$ cat src/rtl/cpu_stack_arb_pkg.sv
// rtl/cpu_stack_arb_pkg.sv - shared cpu stack bus constants
package cpu_stack_arb_pkg;

   // Stack RAM geometry, also used to size the sp and stack buses elsewhere in the CPU
   localparam int STACK_ADDR_W = 11;
   localparam int STACK_DATA_W = 35;

   // Width of the host starvation counter; holds STARVE_MAX up to 15
   localparam int STARVE_CNT_W = 4;

endpackage

$ cat src/rtl/cpu_stack_arb.sv
// rtl/cpu_stack_arb.sv - stack RAM arbiter between writeback pushes and the host port
module cpu_stack_arb
   import cpu_stack_arb_pkg::*;
#(
   parameter int STARVE_MAX = 8
)
(
   input  logic                    clk,
   input  logic                    rst_b,
   input  logic                    pipe_push,
   input  logic [STACK_ADDR_W-1:0] pipe_addr,
   input  logic [STACK_DATA_W-1:0] pipe_wdata,
   input  logic                    host_req,
   input  logic                    host_we,
   input  logic [STACK_ADDR_W-1:0] host_addr,
   input  logic [STACK_DATA_W-1:0] host_wdata,
   output logic                    host_ack,
   output logic [STACK_DATA_W-1:0] host_rdata,
   output logic                    ram_en,
   output logic                    ram_we,
   output logic [STACK_ADDR_W-1:0] ram_addr,
   output logic [STACK_DATA_W-1:0] ram_wdata,
   input  logic [STACK_DATA_W-1:0] ram_rdata,
   output logic                    hold_pipe
);

   typedef enum logic [1:0] {
      ST_IDLE,
      ST_WAIT,
      ST_RESP
   } arb_state_e;

   localparam logic [STARVE_CNT_W-1:0] STARVE_MAX_C = STARVE_CNT_W'(STARVE_MAX);
   localparam logic [STARVE_CNT_W-1:0] STARVE_SET_C = STARVE_CNT_W'(STARVE_MAX - 1);

   arb_state_e                state_q, state_d;
   logic [STARVE_CNT_W-1:0]   starve_q, starve_d;
   logic                      hold_q, hold_d;
   logic                      we_q, we_d;
   logic [STACK_DATA_W-1:0]   rdata_q, rdata_d;

   logic                      host_elig;
   logic                      host_grant;
   logic                      host_lose;

   // Host competes for the RAM outside the response cycle; the push always wins.
   // Reset blocks host grants so only a push can enable the RAM while rst_b is low.
   always_comb begin
      host_elig  = rst_b && host_req && (state_q != ST_RESP);
      host_grant = host_elig && !pipe_push;
      host_lose  = host_elig && pipe_push;
   end

   // RAM port mux: push first, then a granted host access, else the RAM is idle
   always_comb begin
      ram_en    = 1'b0;
      ram_we    = 1'b0;
      ram_addr  = pipe_addr;
      ram_wdata = pipe_wdata;
      if (pipe_push) begin
         ram_en = 1'b1;
         ram_we = 1'b1;
      end else if (host_grant) begin
         ram_en    = 1'b1;
         ram_we    = host_we;
         ram_addr  = host_addr;
         ram_wdata = host_wdata;
      end
   end

   // Ack during the response cycle; read data passes straight through from the RAM
   // then, and the captured copy is presented until the next read completes.
   always_comb begin
      host_ack   = (state_q == ST_RESP);
      host_rdata = (state_q == ST_RESP && !we_q) ? ram_rdata : rdata_q;
      hold_pipe  = hold_q;
   end

   // Next state: arbitration outcome, saturating starvation count and hold request
   always_comb begin
      state_d  = state_q;
      starve_d = starve_q;
      hold_d   = hold_q;
      we_d     = we_q;
      rdata_d  = rdata_q;
      case (state_q)
         ST_IDLE, ST_WAIT: begin
            if (host_grant) begin
               state_d  = ST_RESP;
               starve_d = '0;
               hold_d   = 1'b0;
               we_d     = host_we;
            end else if (host_lose) begin
               state_d  = ST_WAIT;
               starve_d = (starve_q >= STARVE_MAX_C) ? STARVE_MAX_C : starve_q + 1'b1;
               if (starve_q >= STARVE_SET_C) begin
                  hold_d = 1'b1;
               end
            end else begin
               state_d = ST_IDLE;
            end
         end
         ST_RESP: begin
            state_d = ST_IDLE;
            rdata_d = host_rdata;
         end
         default: begin
            state_d = ST_IDLE;
         end
      endcase
   end

   // State registers; reset aborts any access in flight
   always_ff @(posedge clk or negedge rst_b) begin
      if (!rst_b) begin
         state_q  <= ST_IDLE;
         starve_q <= '0;
         hold_q   <= 1'b0;
         we_q     <= 1'b0;
         rdata_q  <= '0;
      end else begin
         state_q  <= state_d;
         starve_q <= starve_d;
         hold_q   <= hold_d;
         we_q     <= we_d;
         rdata_q  <= rdata_d;
      end
   end

endmodule

$ cat config.mk
export PLATFORM = ihp-sg13g2
export DESIGN_NAME = cpu_stack_arb
export DESIGN_NICKNAME = d
export VERILOG_FILES = /design/src/rtl/cpu_stack_arb_pkg.sv /design/src/rtl/cpu_stack_arb.sv
export SDC_FILE = /design/constraint.sdc
export NUM_CORES = 1
export LEC_CHECK = 0
export BUFFER_PORTS_ARGS = -buffer_cell sg13g2_buf_2
export CAP_MARGIN = 20
export CELL_PAD_IN_SITES_DETAIL_PLACEMENT = 2
export CELL_PAD_IN_SITES_GLOBAL_PLACEMENT = 2
export CORE_MARGIN = 20
export CORE_UTILIZATION = 29
export CTS_CLUSTER_SIZE = 6
export DETAILED_ROUTE_END_ITERATION = 8
export GPL_TIMING_DRIVEN = 0
export PLACE_DENSITY_LB_ADDON = 0.25
export SLEW_MARGIN = 25
export SYNTH_ARGS = -nofsm -noshare
export SYNTH_HDL_FRONTEND = slang
export SYNTH_SLANG_ARGS = --single-unit
$ cat constraint.sdc
create_clock -name clk -period 2.85 [get_ports clk]
set_input_delay 0.1425 -clock clk [delete_from_list [all_inputs] [get_ports clk]]
set_output_delay 0.1425 -clock clk [all_outputs]
set_load 0.01 [all_outputs]
Yosys cells after proc, flatten, opt, wreduce, memory -nomap -nowiden
Index checks and enable logic that the tools add are counted.
{"block": "classes", "n_addsub": 1, "eq_ne": 3, "reduce_logical": 14, "n_lt_le_gt_ge": 2, "muxes": 18}
{"op": "$mux 35", "count": 3}
{"op": "$mux 11", "count": 2}
{"op": "$mux 4", "count": 3}
{"op": "$mux 1", "count": 8}
{"op": "$logic_and 1x1->1", "count": 5}
{"op": "$add 4x1->4 const B", "count": 1}
{"op": "$ge 4x3->1 const B", "count": 1}
{"op": "$ge 4x4->1 const B", "count": 1}
{"op": "$mux 2", "count": 2}
{"op": "$reduce_and 2->1", "count": 2}
{"op": "$reduce_bool 2->1", "count": 2}
{"op": "$reduce_and 3->1", "count": 1}
{"op": "$eq 2x1->1 const B", "count": 1}
{"op": "$eq 2x2->1 const B", "count": 1}
{"op": "$logic_not 1->1", "count": 2}
{"op": "$logic_not 2->1", "count": 1}
{"op": "$ne 2x2->1 const B", "count": 1}
{"op": "$reduce_or 2->1", "count": 1}
{"block": "word_totals", "register_bits": 43, "wordCells": 43}

Longest topological paths before layout
Gate-level depths: netlist of the first run.
{"block": "depth", "ltp_word": 6, "depth_mapped": 5, "mapped_depth_nobuf": 4}

Worst setup path after synthesis of the first run
Ideal clock, no wire load.
{"block": "synth_path", "kind": "register to output", "start": "register state_q[1]", "end": "output port host_rdata[0]", "n_path_buf": 2, "required_time_ns": 2.707, "path_stages_with_launch": 6, "arrival_ns": 0.845, "slack_ns": 1.862, "path_cell_list": "dfrbpq_1 -> nor2b_2 -> nor2b_2 -> buf_8 -> buf_16 -> mux2_1"}
{"block": "synth_between", "elab_chain_len": 3}
{"item": "start: declaration", "line": "cpu_stack_arb.sv:36", "source": "arb_state_e state_q, state_d;"}
{"item": "start signal: assignment", "line": "cpu_stack_arb.sv:122", "source": "state_q <= state_d;"}
{"item": "$eq 2x2->1"}
{"item": "net host_ack", "line": "cpu_stack_arb.sv:17", "source": "output logic host_ack,"}
{"item": "$logic_and 1x1->1", "line": "cpu_stack_arb.sv:75", "source": "host_rdata = (state_q == ST_RESP && !we_q) ? ram_rdata : rdata_q;"}
{"item": "$mux 35", "line": "cpu_stack_arb.sv:75"}
{"item": "end: declaration", "line": "cpu_stack_arb.sv:18", "source": "output logic [STACK_DATA_W-1:0] host_rdata,"}
The timed path passes the listed nets, and every way through them passes these cells.

Final worst setup path of the first run
{"block": "layout_path", "start": "input port rst_b", "end": "output port ram_wdata[30]"}
{"block": "layout_between", "elab_chain_len": 5}
{"item": "start: declaration", "line": "cpu_stack_arb.sv:9", "source": "input logic rst_b,"}
{"item": "$logic_and 1x1->1 (2 in series)", "line": "cpu_stack_arb.sv:49", "source": "host_elig = rst_b && host_req && (state_q != ST_RESP);"}
{"item": "$logic_and 1x1->1", "line": "cpu_stack_arb.sv:50", "source": "host_grant = host_elig && !pipe_push;"}
{"item": "$mux 35", "line": "cpu_stack_arb.sv:63", "source": "end else if (host_grant) begin"}
{"item": "$mux 35", "line": "cpu_stack_arb.sv:60", "source": "if (pipe_push) begin"}
{"item": "end: declaration", "line": "cpu_stack_arb.sv:22", "source": "output logic [STACK_DATA_W-1:0] ram_wdata,"}
Every way passes these cells.

==> qor.yml, run 1 <==
timing:
  rsz0062_at_grt: "no"
  finalHoldViolCount: 0
  clock.fmax_mhz: 478
  fanout_violations: 0
  fin_crit_ns: 2.09
  slew_viol_final: 0
  finClkSkew_ns: 0.00166
  tightest_slew_ns: 0.270
  max-slew-margin-rel_pct: 89.2
  setup_tns_ns: 0
  setup_viol: 0
  period_share_pct: 73.5
route:
  ant_nets: 0
  drt_pass1_iterations: 4
  routed_wl_um: 16200
  via_count: 2373
  route.detailed.drc: 0
  routedWlPerCell_um: 35.8
  drtIter0Drc: 59
  viasPerCell: 5.24
synth:
  ys_types: 20
  synthSimpleGateAreaFrac_pct: 3.98
  ys_seq_elements: 43
  synth_area_leader_cell: "mux2_1"
  avgSynthCellArea_um2: 24.4
  yosys_warnings: 1
  synth_compound_area_share_pct: 1.86
  synth_area_um2: 4970
  synth_xor_area_share_pct: 0
  synth_nets: 336
  synth_top_area_share_pct: 42.7
  synthCells: 204
  synth_mux_area_share_pct: 42.7
  synth_area_leaders: "mux2_1 (43%), dfrbpq_1 (42%), buf_16 (6.4%)"
  synth-seq-area-share_pct: 42.4
  ys.flop_type: "dfrbpq_1"
  synth_comb_area_leader: "multiplexers"
floorplan:
  die_x_um: 171
  floorplan.rows: 33
  num_tap_cells: 0
  fp.dieH_um: 171
  floorplan.die_area_um2: 29200
  start_util_pct: 30.5
  ios: 217
  core_region_area_um2: 16300
setup_path:
  reg2regPathDepth: 6
  critPathSlowestCell: "buf_1"
  cpLargestDelayFamily: "buffers and inverters"
  path_buf_inv: 8
  reg2reg_from: "state_q[1]"
  slowest_delay_ns: 0.26
  cp-start-kind: "input pin"
  arrival_ns: 1.95
  critPathRequiredTime_ns: 2.71
  path_class: "input pin to output pin"
  path_max_fanout: 8
  path_cells: "buf_2 -> buf_1 -> buf_1 -> nand2_1 -> nor3_2 -> buf_8 -> buf_1 -> buf_8 -> buf_1 -> mux2_1 -> buf_2"
  path_common_cell: "buf_1"
  r2r_end: "rdata_q[7]"
  r2r_slack_ns: 1.57
  worst_setup_path_end_kind: "output pin"
global_routing:
  antenna_found_initial: 0
  grt_first_pass_wirelength_um: 23100
  grt_pass1_vias: 2796
  grt-ovfl-total: 0
  grt_use_total_pct: 7.41
  grt_start_max_net_pins: 9
hold_path:
  hold_class: "input pin to register"
  hp-start: "ram_rdata[30]"
  min_path_cells: 2
  min_to: "rdata_q[30]"
finish:
  seq_area_um2: 2110
  stdcell_count: 453
  area_growth_pct: 45.4
  drive_above_1_share_pct: 53.2
  design_area_um2: 7230
  n_antenna_cell: 0
  fillCellCount: 1076
  layout.nets: 582
  multi_input_area_um2: 2410
clock_network:
  clockBufferDepth: 2
  clk_latency_ns: 0.23
  cts_resized: 0
  tritoncts: "done"
  cts_sinks: 43
  cts_made_buffers: 9
  cts-root-buf: "buf_4"
  cts_setup_buffers: 0
  cts.clk_slew.worst_paths_ns: 0.04
  htreeDepth: 3
  cts-hold-fix-buffers: 0
power:
  p_leak_nw: 609
  p_per_area_nw_per_um2: 281
  max-vdd-ir-drop_v: 0.00240
  totalPowerFinal_mw: 2.03
placed_design:
  dpl_cell_area_um2: 7070
  dp.final_hpwl_um: 14500
  place_inst: 439
  routabilityCongestion: 0.559
  io_buffer_count: 216
status:
  status: "finished, final reports clean"
flow_run:
  cap_violations: 0
sequential cells by signal, indices dropped and copies added (netlist names):
register   cells
rdata_q       35
starve_q       4
state_q        2
hold_pipe      1
we_q           1
cell families after synthesis:
logic type / after synthesis
AO/OA/AOI/OAI: 9
AND/OR/NAND/NOR: 21
flip-flops: 43
buffers and inverters: 14
multiplexers: 117
area by class of cell:
cell class                 instances  share of cell area [%]
timing repair buffer             235                    29.0
sequential                        43                    29.1
buffer                            14                    6.25
multi-input combinational        147                    33.4
clock inverter                     5                   0.377
clock buffer                       9                    1.81
worst reg2reg max path: stages, from the launching register on:
cell	delay, ns
dfrbpq_1	0.20
nor2b_2	0.15
nor2b_2	0.15
buf_8	0.13
buf_16	0.09
buf_1	0.22
mux2_1	0.22
cell usage in the layout (no fill, tap or decap), drive strengths merged:
cell / synthesis / routed
inv: 0 / 5
nand2b: 3 / 3
nor2b: 2 / 2
or2: 2 / 2
nand3b: 1 / 1
and2: 1 / 1
nand3: 1 / 1
mux2: 117 / 117
o21ai: 5 / 5
dfrbpq: 43 / 43
and3: 1 / 1
a21oi: 1 / 1
buf: 14 / 258
nor2: 4 / 4
nor3: 2 / 2
a21o: 3 / 3
nand2: 4 / 4
cells in the mapped netlist (2+ instances only):
master    number
mux2_1       117
dfrbpq_1      43
buf_16         7
buf_8          5
o21ai_1        5
nand2_1        4
nor2_1         4
a21o_1         3
nand2b_1       3
nor2b_2        2
or2_1          2
how the worst max path moves through the flow:
| stage | cells past startpoint | start | endpoint |
|---|---|---|---|
| floorplan | 5 | state_q[1] | host_rdata[0] |
| global placement | 7 | rst_b | ram_wdata[29] |
| detailed placement | 11 | rst_b | ram_wdata[12] |
| CTS | 11 | rst_b | ram_wdata[12] |
| global route | 11 | rst_b | ram_wdata[18] |
| finish | 11 | rst_b | ram_wdata[30] |
power breakdown:
group / switching (mW) / internal (mW)
Sequential: 0.0666 / 1.07
Clock: 0.138 / 0.121
Combinational: 0.241 / 0.389
stage by stage:
stage          utilization, %  setup slack [ns]  hold slack (ns)
3_5_place_dp             43.4             0.721            0.307
2_1_floorplan               -              1.86            0.213
3_3_place_gp             42.6              1.15            0.301
5_1_grt                  44.4             0.578           0.0791
6_report                 44.4             0.757            0.111
4_1_cts                  44.4             0.716           0.0940
layer usage:
metal / routed length, µm / global-route usage (%) / part of all wire, %
Metal2: 7760 / 16.5 / 48
Metal4: 11 / 0 / 0.068
Metal5: 0 / 0 / 0
Metal3: 8440 / 13.4 / 52
(Power assumes the default switching activity.)
==> run 2, diff against run 1 <==
- ABC_AREA: default -> 1
- CORE_UTILIZATION: 29 -> 24
- clock period: 2.85 -> 1.7 ns (I/O delays scaled with it)
==> qor.yml, run 2 <==
status:
  status: "finished, final reports clean"
timing:
  max-slew-margin-rel_pct: 89.1  # -0.17 points
  setup_viol: 0  # unchanged
  fanout_violations: 0  # unchanged
  period_share_pct: 87.1
  fin_crit_ns: 1.48
  finClkSkew_ns: 0.00357  # +0.00191 ns
  tightest_slew_ns: 0.274  # +0.00427 ns
  rsz0062_at_grt: "no"
  finalHoldViolCount: 0  # unchanged
  slew_viol_final: 0  # unchanged
  clock.fmax_mhz: 675
route:
  routedWlPerCell_um: 35.9  # +0.36%
  via_count: 2343  # -1.3%
  viasPerCell: 5.08  # -3.0%
  wl_metal2_um: 10700  # +38%
  wl_metal3_um: 5820  # -31%
  route.detailed.drc: 0  # unchanged
  drt_pass1_iterations: 4  # unchanged
  drtIter0Drc: 98  # +66%
  routed_wl_um: 16600  # +2.1%
  ant_nets: 0  # unchanged
  wl_metal4_um: 47  # +330%
floorplan:
  fp.dieH_um: 183  # +7.2%
  start_util_pct: 24.7  # -5.8 points
  core_region_area_um2: 19900  # +22%
  floorplan.die_area_um2: 33600  # +15%
  die_x_um: 183  # +7.2%
  floorplan.rows: 37  # +12%
  num_tap_cells: 0  # unchanged
  ios: 217  # unchanged
setup_path:
  reg2reg_from: "state_q[0]"
  worstSetupEndpoint: "ram_addr[0]"
  arrival_ns: 1.40  # -0.55 ns
  r2r_slack_ns: 0.57  # -1.00 ns
  cp-start-kind: "register"
  path_class: "register to output pin"
  critPathRequiredTime_ns: 1.62  # -1.09 ns
  reg2regPathDepth: 8  # +2
  worst_setup_path_end_kind: "output pin"
  path_max_fanout: 8  # unchanged
  r2r_end: "rdata_q[14]"
  crit_start: "state_q[0]"
synth:
  ys_seq_elements: 43  # unchanged
  avgSynthCellArea_um2: 23.1  # -5.2%
  synth_area_leaders: "dfrbpq_1 (43%), mux2_1 (41%), buf_8 (4.3%)"
  synth-seq-area-share_pct: 42.8  # +0.44 points
  synth_area_leader_cell: "dfrbpq_1"
  synth_nets: 345  # +2.7%
  synth_top_area_share_pct: 42.8  # +0.11 points
  synth_common_cells: "mux2_1 (110), dfrbpq_1 (43), nand2_1 (11)"
  yosys_warnings: 1  # unchanged
  synthCells: 213  # +4.4%
  ys_types: 19  # -5.0%
  synth_area_um2: 4920  # -1.0%
  ys.flop_type: "dfrbpq_1"
  yosysMostFrequentCell: "mux2_1"
finish:
  most-common-layout-cells: "buf_2 (219), mux2_1 (110), dfrbpq_1 (43)"
  fillCellCount: 1393  # +29%
  largest-register: "rdata_q"
  largest_reg_flops: 35  # unchanged
  multi_input_area_um2: 2360  # -2.1%
  drive_above_1_share_pct: 55.3  # +2.1 points
  reg.largest.list: "rdata_q: 35 flops, starve_q: 4 flops, state_q: 2 flops"
  seq_area_um2: 2110  # unchanged
  fin_util_pct: 36.4  # -7.9 points
  layout.nets: 590  # +1.4%
  layout_commonest_cell: "buf_2"
  n_antenna_cell: 0  # unchanged
  design_area_um2: 7260  # +0.50%
  area_growth_pct: 47.6
global_routing:
  grt_first_pass_wirelength_um: 23300  # +0.84%
  grt_pass1_vias: 2820  # +0.86%
  grt_use_total_pct: 6.48  # -0.93 points
  antenna_found_initial: 0  # unchanged
  grt-ovfl-total: 0  # unchanged
  grt_start_max_net_pins: 9  # unchanged
clock_network:
  htreeDepth: 3  # unchanged
  cts.clk_slew.worst_paths_ns: 0.03  # about the same
  clockBufferDepth: 2  # unchanged
  clk_latency_ns: 0.17  # -0.06 ns
  tritoncts: "done"
  cts_sinks: 43  # unchanged
  cts_setup_buffers: 0  # unchanged
  cts_made_buffers: 9  # unchanged
  cts-root-buf: "buf_8"
placed_design:
  dp.final_hpwl_um: 14400  # about the same
  routabilityCongestion: 0.586  # +4.8%
  io_buffer_count: 216  # unchanged
  dpl_cell_area_um2: 7020  # -0.72%
flow_run:
  cap_violations: 0  # unchanged
power:
  p_leak_nw: 830  # +36%
  totalPowerFinal_mw: 3.34  # +64%
  p_per_area_nw_per_um2: 459  # +64%
  max-vdd-ir-drop_v: 0.00282  # +17%
hold_path:
  hold_class: "input pin to register"
[run 2: layer usage]
metal	up-vias	global-route usage (%)	share of wire, %
Metal4	0	0	0.28
Metal1	1285	-	-
Metal5	-	0	0
Metal3	6	8.68	35
Metal2	1052	18.4	65
[run 2: worst min path at each step]
| stage | endpoint | start | slack [ns] | depth (start not counted) |
|---|---|---|---|---|
| after floorplan | hold_pipe | rst_b | 0.18 | 0 |
| after global placement | we_q | we_q | 0.28 | 2 |
| after detailed placement | we_q | we_q | 0.28 | 2 |
| after CTS | rdata_q[20] | ram_rdata[20] | 0.1 | 2 |
| after global routing | rdata_q[18] | ram_rdata[18] | 0.1 | 2 |
| final | we_q | host_we | 0.11 | 3 |
[run 2: layout make-up]
type	count	area share, %
Multi-Input combinational cell	145	32.5
Inverter	11	1.02
Timing Repair Buffer	234	29.0
Clock buffer	9	2.92
Sequential cell	43	29.0
Buffer	14	5.20
Clock inverter	5	0.375
[run 2: what timing repair did]
item | in CTS | in global routing
resized for setup | 3 | 2
gates cloned | 0 | 0
hold buffers | 0 | 0
setup endpoints to repair | 16 | 16
[run 2: logic make-up (layout without fill, tap and decap cells)]
group                  count (synthesis)  count (layout)  synth area share [%]
buffers and inverters                 25             273                  9.18
multiplexers                         116             116                  43.0
AND/OR/NAND/NOR                       21              21                  3.39
flip-flops                            43              43                  42.8
XOR/XNOR                               1               1                 0.295
AO/OA/AOI/OAI                          7               7                  1.33
[run 2: stage by stage]
stage                     cells  hold slack (ns)  TNS (ns)  setup slack [ns]
after detailed placement    448            0.282     -3.11            -0.211
final                       461            0.109         0             0.219
after floorplan             213            0.182         0             0.881
after global routing        461           0.0974         0             0.104
after global placement      429            0.278         0             0.184
after CTS                   462           0.0983         0            0.0105
[run 2: critical path: stages, from the launching register on]
cell,delay [ns]
dfrbpq_1,0.18
inv_4,0.03
nand2_2,0.06
nand3_1,0.06
buf_4,0.12
buf_16,0.08
buf_2,0.16
buf_16,0.12
buf_2,0.14
mux2_1,0.19
buf_2,0.09
[run 2: power by group]
| group | switching (mW) | total [mW] | internal, mW |
|---|---|---|---|
| registers | 0.0795 | 1.77 | 1.69 |
| clock network | 0.289 | 0.688 | 0.398 |
| logic | 0.345 | 0.875 | 0.531 |
==> run 3, diff against run 2 <==
- CORE_ASPECT_RATIO: default -> 0.9
- TNS_END_PERCENT: default -> 30
==> qor.yml, run 3 (synthesized netlist as in run 2, its figures left out) <==
setup_path:
  path_max_fanout: 8  # unchanged
  critPathRequiredTime_ns: 1.62  # about the same
  arrival_ns: 1.39  # about the same
  path_class: "input pin to output pin"
  cp-start-kind: "input pin"
  worst_setup_path_end_kind: "output pin"
clock_network:
  tritoncts: "done"
  clk_latency_ns: 0.17  # about the same
  htreeDepth: 3  # unchanged
  cts.clk_slew.worst_paths_ns: 0.03  # about the same
  cts-root-buf: "buf_8"
  cts_made_buffers: 9  # unchanged
  cts-hold-fix-buffers: 0  # unchanged
  cts_sinks: 43  # unchanged
  clockBufferDepth: 2  # unchanged
  cts_setup_buffers: 0  # unchanged
timing:
  max-slew-margin-rel_pct: 89.9  # +0.81 points
  period_share_pct: 86.6  # -0.50 points
  rsz0062_at_grt: "no"
  fanout_violations: 0  # unchanged
  tightest_slew_ns: 0.254  # -0.0203 ns
  setup_viol: 0  # unchanged
  setup_tns_ns: 0  # unchanged
  fin_crit_ns: 1.47  # -0.00846 ns
  slew_viol_final: 0  # unchanged
  finalHoldViolCount: 0  # unchanged
  finClkSkew_ns: 0.00243  # -0.00114 ns
  clock.fmax_mhz: 679  # +0.57%
global_routing:
  grt_first_pass_wirelength_um: 22400  # -4.1%
  grt_use_total_pct: 6.17  # -0.31 points
  grt-ovfl-total: 0  # unchanged
  grt_pass1_vias: 2768  # -1.8%
  antenna_found_initial: 0  # unchanged
  grt_start_max_net_pins: 9  # unchanged
route:
  routedWlPerCell_um: 34.8  # -3.0%
  routed_wl_um: 16100  # -2.8%
  drt_pass1_iterations: 3  # -1
  route.detailed.drc: 0  # unchanged
  ant_nets: 0  # unchanged
  wl_metal4_um: 22  # -53%
  drtIter0Drc: 92  # -6.1%
  viasPerCell: 5.10  # +0.29%
  wl_metal3_um: 5590  # -3.8%
  via_count: 2355  # +0.51%
  wl_metal2_um: 10500  # -2.0%
power:
  max-vdd-ir-drop_v: 0.00360  # +28%
  intPower_mw: 2.63  # about the same
  p_leak_nw: 834  # +0.51%
  pwr-share-comb_pct: 26.4  # +0.2 points
  p_seq_share_pct: 53.5  # +0.3 points
  p_switching_mw: 0.700  # -1.8%
  p_per_area_nw_per_um2: 457  # -0.64%
  clockPowerShare_pct: 20.2  # -0.4 points
  swShare_pct: 21.0  # -0.31 points
floorplan:
  floorplan.rows: 35  # -5.4%
  floorplan.die_area_um2: 33600  # about the same
  num_tap_cells: 0  # unchanged
  fp.dieH_um: 176  # -4.0%
  core_region_area_um2: 19900  # about the same
  start_util_pct: 24.7  # about the same
  die_x_um: 191  # +4.2%
  ios: 217  # unchanged
finish:
  reg.largest.list: "rdata_q: 35 flops, starve_q: 4 flops, state_q: 2 flops"
  area_growth_pct: 48.1
  largest-register: "rdata_q"
  seq_area_um2: 2110  # unchanged
  drive_above_1_share_pct: 55.4  # +0.097 points
  fillCellCount: 1368  # -1.8%
  layout.nets: 591  # +0.17%
  design_area_um2: 7290  # +0.32%
  most-common-layout-cells: "buf_2 (219), mux2_1 (110), dfrbpq_1 (43)"
  layout_commonest_cell: "buf_2"
  n_antenna_cell: 0  # unchanged
  largest_reg_flops: 35  # unchanged
  multi_input_area_um2: 2360  # unchanged
  fin_util_pct: 36.5  # +0.11 points
hold_path:
  hold_class: "input pin to register"
placed_design:
  io_buffer_count: 216  # unchanged
  dpl_cell_area_um2: 7030  # +0.10%
  dp.final_hpwl_um: 14100  # -2.2%
  routabilityCongestion: 0.553  # -5.6%
flow_run:
  cap_violations: 0  # unchanged
status:
  status: "finished, final reports clean"
[run 3: changes by cell type in the layout (fill, tap and decap cells not counted), sizes merged]
cell,before,now
buf,257,258
[run 3: path summary, 6_finish.rpt]
path	depth (start not counted)	startpoint	slack, ns	to
max	13	rst_b	0.23	ram_wdata[33]
min	2	ram_rdata[25]	0.11	rdata_q[25]
max reg2reg	8	state_q[0]	0.56	rdata_q[2]
min reg2reg	2	hold_pipe	0.29	hold_pipe
max in group asynchronous	3	rst_b	1.02	rdata_q[18]
min in group asynchronous	2	rst_b	0.22	starve_q[0]
[run 3: power groups by stage]
stage                     Combinational (mW)  Clock, mW  Sequential (mW)
final                                  0.877      0.672             1.78
after global routing                   0.956      0.729             1.79
after CTS                              0.897      0.696             1.78
after detailed placement               0.890          0             1.79
after global placement                 0.863          0             1.78
after floorplan                        0.470          0             1.77
[run 3: final cells by class]
class,instances,share of cell area (%)
Sequential cell,43,28.9
Buffer,14,5.18
Multi-Input combinational cell,145,32.4
Clock buffer,9,2.91
Inverter,11,1.02
Timing Repair Buffer,235,29.2
Clock inverter,5,0.374
[run 3: per-stage QoR]
stage	total power [mW]	setup slack, ns	hold WS [ns]	std cells
after floorplan	2.23	0.881	0.182	213
after global placement	2.64	0.167	0.280	429
after detailed placement	2.68	-0.362	0.288	449
after CTS	3.37	0.0208	0.100	463
after global routing	3.48	0.0961	0.0890	462
final	3.33	0.228	0.111	462
[run 3: worst max-delay path, cell delays in order]
cell and delay, ns:
buf_2 0.10, buf_8 0.10, buf_4 0.12, nand2_2 0.05, inv_2 0.03, nand3_1 0.07
buf_4 0.11, buf_16 0.08, buf_2 0.15, buf_16 0.11, buf_2 0.13, mux2_1 0.16
buf_2 0.09
[run 3: timing repair]
| item | CTS | global route |
|---|---|---|
| pin swaps | 0 | 0 |
| endpoints found under the setup margin | 27 | 16 |
| gates resized for setup | 7 | 1 |
[run 3: per-layer routing]
layer | part of all wire [%] | global-route usage [%]
Metal2 | 65 | 17.8
Metal3 | 35 | 8.02
Metal4 | 0.14 | 0
Metal5 | 0 | 0
